$ cat src/rtl/lsu_pkg.sv
// Shared definitions for the load/store unit: RV32I funct3 width encodings,
// controller FSM states and the access-size decode used by lane steering.
package lsu_pkg;

    localparam logic [2:0] F3_LB  = 3'b000;
    localparam logic [2:0] F3_LH  = 3'b001;
    localparam logic [2:0] F3_LW  = 3'b010;
    localparam logic [2:0] F3_LBU = 3'b100;
    localparam logic [2:0] F3_LHU = 3'b101;

    typedef enum logic [1:0] {
        IDLE = 2'd0,
        BUSY = 2'd1,
        DONE = 2'd2
    } lsu_state_e;

    typedef enum logic [1:0] {
        SZ_B = 2'd0,
        SZ_H = 2'd1,
        SZ_W = 2'd2
    } lsu_size_e;

    // Reserved encodings (011, 110, 111) fall through to a full word.
    function automatic lsu_size_e f3_size(input logic [2:0] f3);
        case (f3)
            F3_LB, F3_LBU: f3_size = SZ_B;
            F3_LH, F3_LHU: f3_size = SZ_H;
            default:       f3_size = SZ_W;
        endcase
    endfunction

endpackage

$ cat src/rtl/lsu_load_align.sv
// Combinational load alignment: shifts the memory word down by the byte
// offset and sign/zero-extends according to funct3. Shared with future caches.
module lsu_load_align
    import lsu_pkg::*;
(
    input  logic [31:0] rdata,
    input  logic [1:0]  offset,
    input  logic [2:0]  funct3,
    output logic [31:0] data
);

    logic [31:0] shifted;

    assign shifted = rdata >> {offset, 3'b000};

    always_comb begin
        data = shifted;
        case (funct3)
            F3_LB:   data = {{24{shifted[7]}}, shifted[7:0]};
            F3_LH:   data = {{16{shifted[15]}}, shifted[15:0]};
            F3_LBU:  data = {24'h000000, shifted[7:0]};
            F3_LHU:  data = {16'h0000, shifted[15:0]};
            default: data = shifted;
        endcase
    end

endmodule

$ cat src/rtl/lsu_mem_ctrl.sv
// MEM-stage load/store controller: one access per request, stalls the pipeline
// until mem_ack. Optional misalignment trap enabled by LSU_MISALIGN_TRAP_EN.
module lsu_mem_ctrl
    import lsu_pkg::*;
#(
    parameter int DATA_W = 32
) (
    input  logic                clk,
    input  logic                rst_n,
    input  logic                req_valid,
    input  logic                req_we,
    input  logic [2:0]          req_funct3,
    input  logic [DATA_W-1:0]   req_addr,
    input  logic [DATA_W-1:0]   req_wdata,
    output logic                lsu_stall,
    output logic                load_valid,
    output logic [DATA_W-1:0]   load_data,
    output logic                misalign_err,
    output logic                mem_req,
    output logic                mem_we,
    output logic [DATA_W-1:0]   mem_addr,
    output logic [DATA_W/8-1:0] mem_wstrb,
    output logic [DATA_W-1:0]   mem_wdata,
    input  logic                mem_ack,
    input  logic [DATA_W-1:0]   mem_rdata
);

    lsu_state_e        state_reg, state_next;
    logic              we_reg;
    logic [2:0]        funct3_reg;
    logic [1:0]        off_reg;
    logic              mis_reg;
    logic [DATA_W-1:0] addr_reg;
    logic [DATA_W-1:0] wdata_reg;
    logic [3:0]        wstrb_reg;
    logic [DATA_W-1:0] load_data_reg;

    lsu_size_e         req_size;
    logic [1:0]        req_off;
    logic [3:0]        req_wstrb;
    logic [DATA_W-1:0] req_lanes;
    logic              req_mis;
    logic              accept;
    logic [DATA_W-1:0] align_data;

    assign accept = (state_reg == IDLE) && req_valid;

    // Offset is truncated to natural alignment so an untrapped misaligned
    // access still lands on a legal lane.
    always_comb begin
        req_size  = f3_size(req_funct3);
        req_off   = 2'b00;
        req_wstrb = 4'b1111;
        req_lanes = req_wdata;
        case (req_size)
            SZ_B: begin
                req_off   = req_addr[1:0];
                req_wstrb = 4'b0001 << req_addr[1:0];
                req_lanes = {4{req_wdata[7:0]}};
            end
            SZ_H: begin
                req_off   = {req_addr[1], 1'b0};
                req_wstrb = 4'b0011 << {req_addr[1], 1'b0};
                req_lanes = {2{req_wdata[15:0]}};
            end
            default: ;
        endcase
        if (!req_we) begin
            req_wstrb = 4'b0000;
        end
    end

`ifdef LSU_MISALIGN_TRAP_EN
    assign req_mis = ((req_size == SZ_H) && req_addr[0]) ||
                     ((req_size == SZ_W) && (req_addr[1:0] != 2'b00));
`else
    assign req_mis = 1'b0;
`endif

    lsu_load_align u_load_align (
        .rdata  (mem_rdata),
        .offset (off_reg),
        .funct3 (funct3_reg),
        .data   (align_data)
    );

    always_ff @(posedge clk or negedge rst_n) begin
        if (!rst_n) begin
            state_reg     <= IDLE;
            we_reg        <= 1'b0;
            funct3_reg    <= 3'b000;
            off_reg       <= 2'b00;
            mis_reg       <= 1'b0;
            addr_reg      <= '0;
            wdata_reg     <= '0;
            wstrb_reg     <= 4'b0000;
            load_data_reg <= '0;
        end else begin
            state_reg <= state_next;
            if (accept) begin
                we_reg     <= req_we;
                funct3_reg <= req_funct3;
                off_reg    <= req_off;
                mis_reg    <= req_mis;
                addr_reg   <= {req_addr[DATA_W-1:2], 2'b00};
                wdata_reg  <= req_lanes;
                wstrb_reg  <= req_wstrb;
            end
            if ((state_reg == BUSY) && mem_ack && !we_reg) begin
                load_data_reg <= align_data;
            end
        end
    end

    always_comb begin
        state_next   = state_reg;
        mem_req      = 1'b0;
        lsu_stall    = 1'b0;
        load_valid   = 1'b0;
        misalign_err = 1'b0;
        case (state_reg)
            IDLE: begin
                if (req_valid) begin
                    lsu_stall  = 1'b1;
                    state_next = req_mis ? DONE : BUSY;
                end
            end
            BUSY: begin
                mem_req   = 1'b1;
                lsu_stall = 1'b1;
                if (mem_ack) begin
                    state_next = DONE;
                end
            end
            DONE: begin
                load_valid = !we_reg && !mis_reg;
`ifdef LSU_MISALIGN_TRAP_EN
                misalign_err = mis_reg;
`endif
                state_next = IDLE;
            end
            default: state_next = IDLE;
        endcase
    end

    assign mem_we    = we_reg;
    assign mem_addr  = addr_reg;
    assign mem_wstrb = wstrb_reg;
    assign mem_wdata = wdata_reg;
    assign load_data = load_data_reg;

endmodule

$ cat config.mk
export PLATFORM = ihp-sg13g2
export DESIGN_NAME = lsu_mem_ctrl
export DESIGN_NICKNAME = d
export VERILOG_FILES = /design/src/rtl/lsu_pkg.sv /design/src/rtl/lsu_load_align.sv /design/src/rtl/lsu_mem_ctrl.sv
export SDC_FILE = /design/constraint.sdc
export NUM_CORES = 1
export LEC_CHECK = 0
export ABC_AREA = 1
export ABC_CLOCK_PERIOD_IN_PS = 1750
export BUFFER_PORTS_ARGS = -buffer_cell sg13g2_buf_2
export CORE_ASPECT_RATIO = 0.7
export CORE_MARGIN = 17
export CORE_UTILIZATION = 30
export DETAILED_ROUTE_END_ITERATION = 16
export MAX_ROUTING_LAYER = Metal4
export PLACE_DENSITY_LB_ADDON = 0.15
export SLEW_MARGIN = 0
export SYNTH_ARGS = -nofsm -noshare
export SYNTH_HDL_FRONTEND = slang
export SYNTH_SLANG_ARGS = --single-unit
$ cat constraint.sdc
create_clock -name clk -period 1.75 [get_ports clk]
set_clock_uncertainty 0.05 [all_clocks]
set_input_delay 0.0875 -clock clk [delete_from_list [all_inputs] [get_ports clk]]
set_output_delay 0.0875 -clock clk [all_outputs]
set_load 0.005 [all_outputs]
==> flow_summary.json, run 1 <==
{
  "r2r_cells": 7,
  "seq_area_um2": 5190,
  "fillers": 1821,
  "antenna_found_initial": 0,
  "ys_ff_latch": 106,
  "portBuffers": 205,
  "critPathArrivalTime_ps": 1680,
  "final_util_pct": 44.3,
  "grt_pass1_vias": 5398,
  "synthCells": 554,
  "gp_congestion": 0.657,
  "hold_start": "req_addr[0]",
  "setup_tns_ps": 0,
  "drv_slew": 0,
  "rows": 38,
  "start_util_pct": 30.9,
  "cp-start-kind": "register",
  "status": "complete, but fails checks",
  "ctsRootBufferMaster": "buf_8",
  "cts.clk_slew.worst_paths_ps": 30,
  "place_inst": 792,
  "stdcell_area_um2": 13400,
  "drc": 0,
  "hold_viol": 0,
  "endpoint_kind": "register",
  "ys_seq_area_share_pct": 55.7,
  "finalNonFillerCells": 893,
  "worst-path-max-fanout": 8,
  "hp-class": "primary input to register",
  "period_needed_ps": 1550,
  "die_x_um": 245,
  "max_stage_delay_ps": 400,
  "cts_tree": "built",
  "dieHeight_um": 182,
  "drt_wl_total_um": 26200,
  "worstHoldPathCells": 3,
  "worstSetupPathType": "register to register",
  "cts-htree-levels": 4,
  "achievable-frequency_ghz": 0.645,
  "avgRoutedWirePerCell_um": 29.3,
  "cap_violations": 0,
  "fin_hold_ws_ps": 23.0,
  "grtUsageTotal_pct": 10.9,
  "dieArea_um2": 44400,
  "drtPass1Iterations": 4,
  "setup_viol": 0,
  "p_sw_share_pct": 25.0,
  "irDropWorstVdd_uv": 11400,
  "power_frac_comb_pct": 28.6,
  "fanout_violations": 1,
  "path_cells": "inv_1 -> nand3_1 -> buf_1 -> buf_1 -> a21oi_1 -> a22oi_1 -> dlygate4sd3_1",
  "maxSlewHeadroom_pct": 84.1,
  "grt-ovfl-total": 0,
  "drt_iter0_markers": 208,
  "nets": 993,
  "diodes": 0,
  "timing.final.ws_setup_ps": 200,
  "cellPowerDensity_nw_per_um2": 753,
  "final_common_cell": "buf_2",
  "grt_setup_unrepaired": "no",
  "post_route_cells_drive_above_1_share_pct": 29.0,
  "p_total_mw": 10.1,
  "cts.sinks": 106,
  "pin_count": 209,
  "clockBufferDepth": 2,
  "layout_worst_path_cycle_share_pct": 88.5,
  "ys_warn_count": 1,
  "grt_max_degree": 17,
  "rrSetupSlack_ps": 200,
  "dpl_cell_area_um2": 11300,
  "reg2reg_to": "mem_wdata[11]",
  "worstMarginPinSlew_ps": 398,
  "clk_latency_ps": 310,
  "power_frac_clock_pct": 20.8,
  "core_area_um2": 30200,
  "vias": 4963,
  "switchingPower_mw": 2.52,
  "multiInputGateArea_um2": 3380,
  "violations": "fanout limit",
  "synth_cell_types": 26,
  "drtAntennaViolNets": 0,
  "min_to": "off_reg[0]",
  "r2r_start": "state_reg[0]",
  "cp_slowest_cell": "dlygate4sd3_1",
  "numCtsBuffers": 17,
  "syn_to_final_growth_pct": 43.5,
  "synth_area_um2": 9330,
  "p_leak_nw": 1150,
  "crit_required_ps": 1880,
  "taps": 0,
  "place_ws_ps": 439,
  "grt_pass1_wl_um": 39600,
  "final_cell_mix": "buf_2, dfrbpq_1, nand2_1, dlygate4sd3_1, inv_1",
  "dp_hpwl_um": 20500,
  "viasPerCell": 5.56,
  "intPower_mw": 7.56,
  "avgSynthCellArea_um2": 16.8,
  "p_seq_share_pct": 50.6,
  "cp_common_cell": "buf_1"
}
[cell families (layout without fill, tap and decap cells)]
group,after synthesis,count (layout),synth area share [%]
and+or+nand+nor,207,207,18.5
AOI/OAI and AO/OA,115,115,11.8
DFF,106,106,55.7
buffers and inverters,94,431,8.01
muxes,31,31,6.03
other,1,3,0.0778
[critical path: cells and delay by family (launching register included)]
family	cells	cell delay [ps]
buf+inv	4	820
compound gates	2	210
flops	1	190
simple gates	1	160
[routing by layer]
metal | global-route usage [%] | vias up | routed length [um]
Metal1 | - | 2576 | -
Metal2 | 18.9 | 2292 | 13700
Metal3 | 13.1 | 95 | 12000
Metal4 | 0 | 0 | 451
Metal5 | - | - | 0
[worst max-delay path by stage]
stage	start	endpoint	slack, ps
floorplan	off_reg[0]	load_data[22]	710
global placement	state_reg[0]	load_data[0]	470
detailed placement	state_reg[0]	load_data[3]	440
CTS	state_reg[0]	mem_wdata[11]	210
global route	state_reg[0]	mem_wdata[11]	40
finish	state_reg[0]	mem_wdata[11]	200
[cells in the mapped netlist, drive strengths merged]
cell	n	share of area, %
o21ai	47	4.6
nand2b	16	1.6
mux2	31	6.0
tielo	1	0.078
a22oi	31	3.6
nand3	31	3.0
nand2	82	6.5
and2	1	0.097
nor2	56	4.7
nor3	4	0.47
inv	57	3.5
nor2b	17	2.0
a21oi	37	3.6
dfrbpq	106	56
buf	37	4.5
[area by class of cell]
class / instances / share of cell area (%)
Clock buffer: 17 / 5.60
Clock inverter: 6 / 0.244
Inverter: 57 / 2.47
Multi-Input combinational cell: 353 / 25.3
Sequential cell: 106 / 38.8
Tie cell: 3 / 0.163
Timing Repair Buffer: 351 / 27.5
[repair_timing]
action	4_1_cts	5_1_grt
setup endpoints to repair	0	0
gates resized for setup	0	0
setup buffers	0	0
hold endpoints to repair	72	0
hold buffers	78	0
[power groups by stage]
stage	clock, mW	sequential [mW]	combinational [mW]
3_5_place_dp	0	5.14	2.69
6_report	2.10	5.10	2.88
2_1_floorplan	0	5.04	1.44
5_1_grt	2.25	5.19	3.20
4_1_cts	2.16	5.11	2.90
3_3_place_gp	0	5.12	2.69
Power figures use the tool's default switching activity.
==> inputs of run 2 (changes only) <==
--- a/config.mk
+++ b/config.mk
@@ -5,16 +5,17 @@
 export SDC_FILE = /design/constraint.sdc
 export NUM_CORES = 1
 export LEC_CHECK = 0
-export ABC_AREA = 1
 export ABC_CLOCK_PERIOD_IN_PS = 1750
 export BUFFER_PORTS_ARGS = -buffer_cell sg13g2_buf_2
 export CORE_ASPECT_RATIO = 0.7
 export CORE_MARGIN = 17
 export CORE_UTILIZATION = 30
+export CTS_BUF_LIST = sg13g2_buf_4
 export DETAILED_ROUTE_END_ITERATION = 16
 export MAX_ROUTING_LAYER = Metal4
 export PLACE_DENSITY_LB_ADDON = 0.15
 export SLEW_MARGIN = 0
 export SYNTH_ARGS = -nofsm -noshare
 export SYNTH_HDL_FRONTEND = slang
+export SYNTH_HIERARCHICAL = 1
 export SYNTH_SLANG_ARGS = --single-unit
==> flow_summary.json, run 2 <==
{
  "synth-main-ff-cell": "dfrbpq_1",
  "fin_hold_ws_ps": 27.8,
  "ys_seq_area_share_pct": 54.8,
  "cts_tree": "built",
  "rows": 38,
  "irDropWorstVdd_uv": 8230,
  "worstSetupPathType": "register to register",
  "synth_area_um2": 9480,
  "hp-class": "primary input to register",
  "synth_comb_area_leader": "multiplexers",
  "cellPowerDensity_nw_per_um2": 681,
  "worstMarginPinSlew_ps": 387,
  "post_route_cells_drive_above_1_share_pct": 32.2,
  "r2r_start": "off_reg[0]",
  "status": "complete, but fails checks",
  "drt_iter0_markers": 188,
  "grt_pass1_wl_um": 34900,
  "final_cell_mix": "buf_2, mux2_1, dfrbpq_1",
  "clk_latency_ps": 300,
  "drtPass1Iterations": 4,
  "p_sw_share_pct": 23.3,
  "crit_required_ps": 1890,
  "hold_start": "req_addr[1]",
  "fanout_violations": 1,
  "final_common_cell": "buf_2",
  "portBuffers": 205,
  "intPower_mw": 6.57,
  "power_frac_clock_pct": 10.7,
  "p_seq_share_pct": 58.8,
  "ctsRootBufferMaster": "buf_4",
  "drv_slew": 0,
  "grt_pass1_vias": 4715,
  "avgSynthCellArea_um2": 23.0,
  "synth_compound_area_share_pct": 4.92,
  "vias": 4044,
  "stdcell_area_um2": 12600,
  "nets": 830,
  "switchingPower_mw": 2.00,
  "taps": 0,
  "cap_violations": 0,
  "clockBufferDepth": 2,
  "gp_congestion": 0.731,
  "antenna_found_initial": 0,
  "setup_tns_ps": 0,
  "critPathArrivalTime_ps": 1670,
  "synth_area_leaders": "dfrbpq_1, mux2_1, a21oi_1",
  "grt-ovfl-total": 0,
  "hold_viol": 0,
  "drtAntennaViolNets": 0,
  "worst-path-max-fanout": 7,
  "drc": 0,
  "setup_viol": 0,
  "drt_wl_total_um": 23700,
  "yosys.area_share.simple_pct": 6.66,
  "core_area_um2": 30500,
  "synthCells": 413,
  "synth_top_area_cell": "dfrbpq_1",
  "post_cts_resized": 0,
  "achievable-frequency_ghz": 0.654,
  "critPathLaunch": "off_reg[0]",
  "top_layer": "Metal4",
  "dp_hpwl_um": 18900,
  "syn_to_final_growth_pct": 32.8,
  "yosys-top-cells-count": "mux2_1, dfrbpq_1, a21oi_1",
  "dieHeight_um": 183,
  "start_util_pct": 31.1,
  "grt_max_degree": 17,
  "endpoint_kind": "register",
  "pin_count": 209,
  "cp-start-kind": "register",
  "synthMostInstantiatedCell": "mux2_1",
  "avgRoutedWirePerCell_um": 32.4,
  "layout_worst_path_cycle_share_pct": 87.3,
  "maxSlewHeadroom_pct": 84.6,
  "grtUsageTotal_pct": 9.64,
  "die_x_um": 246,
  "p_total_mw": 8.57,
  "synth_cell_types": 22,
  "dpl_cell_area_um2": 11300,
  "numCtsBuffers": 17,
  "routed-wl-metal4_um": 66,
  "cts.clk_slew.worst_paths_ps": 50,
  "ys_warn_count": 4,
  "power_frac_comb_pct": 30.5,
  "grt_setup_unrepaired": "no",
  "synth-xor-area-share_pct": 0,
  "viasPerCell": 5.54,
  "synth_mux_area_share_pct": 28.1,
  "period_needed_ps": 1530,
  "violations": "fanout limit",
  "cts-htree-levels": 4,
  "metal2Wirelength_um": 12700,
  "p_leak_nw": 1210,
  "metal3RoutedLength_um": 10900,
  "diodes": 0,
  "ys_ff_latch": 106,
  "dieArea_um2": 45000,
  "synth_top_area_share_pct": 54.8,
  "cts.sinks": 106
}
[run 2: cell count changes after synthesis, sizes merged, moves of 13 or more]
| cell | before | now |
|---|---|---|
| mux2 | 31 | 147 |
| nand2 | 82 | 16 |
| inv | 57 | 7 |
| nor2 | 56 | 15 |
| nand3 | 31 | 0 |
| o21ai | 47 | 16 |
| a22oi | 31 | 1 |
| nand2b | 16 | 3 |
[run 2: cell type report]
class                           count  area [um2]
Fill cell                        1830       17900
Clock buffer                       17         247
Multi-Input combinational cell    268        3760
Clock inverter                      6        32.7
Timing Repair Buffer              323        3300
Inverter                            7        38.1
Sequential cell                   106        5190
Tie cell                            3        21.8
[run 2: through the flow]
step / utilization, % / std cells / setup slack (ps)
final: 41.3 / 730 / 221
after global routing: 41.3 / 730 / 28.4
after CTS: 41.0 / 723 / 213
after detailed placement: 37.1 / 645 / 235
after global placement: 37.1 / 645 / 264
after floorplan: - / 415 / 527
[run 2: kinds of logic after synthesis]
| logic type | Yosys count |
|---|---|
| flip-flops | 106 |
| AND/OR/NAND/NOR | 71 |
| multiplexers | 147 |
| other | 1 |
| buffers and inverters | 38 |
| AO/OA/AOI/OAI | 50 |
[run 2: timing repair]
item,4_1_cts,5_1_grt
setup buffers,0,0
hold endpoints to repair,56,8
hold buffers,55,7
[run 2: worst paths after layout]
kind | to | slack, ps | cells past startpoint
worst max-delay path | load_data[20] | 220 | 6
worst min-delay path | mem_wstrb[0] | 30 | 3
worst max register to register | load_data[20] | 220 | 6
worst min register to register | load_data[11] | 270 | 1
max in group asynchronous | mem_addr[12] | 1180 | 3
min in group asynchronous | mem_wstrb[3] | 160 | 2
[run 2: power groups by stage]
stage	logic, mW	registers (mW)	clock network [mW]
2_1_floorplan	1.42	5.02	0
3_3_place_gp	2.58	5.09	0
3_5_place_dp	2.59	5.10	0
4_1_cts	2.66	5.06	0.950
5_1_grt	2.88	5.14	1.04
6_report	2.61	5.04	0.914
[run 2: metal layers]
metal	up-vias	GRT usage (%)
Metal1	2150	-
Metal4	0	0
Metal5	-	-
Metal2	1874	16.5
Metal3	20	11.8
[run 2: worst max-delay path, stage by stage, from the launching register on]
cell      delay (ps)
dfrbpq_1         210
buf_1            150
mux2_1           210
a221oi_1         350
buf_2            240
o21ai_1           80
mux2_1           120
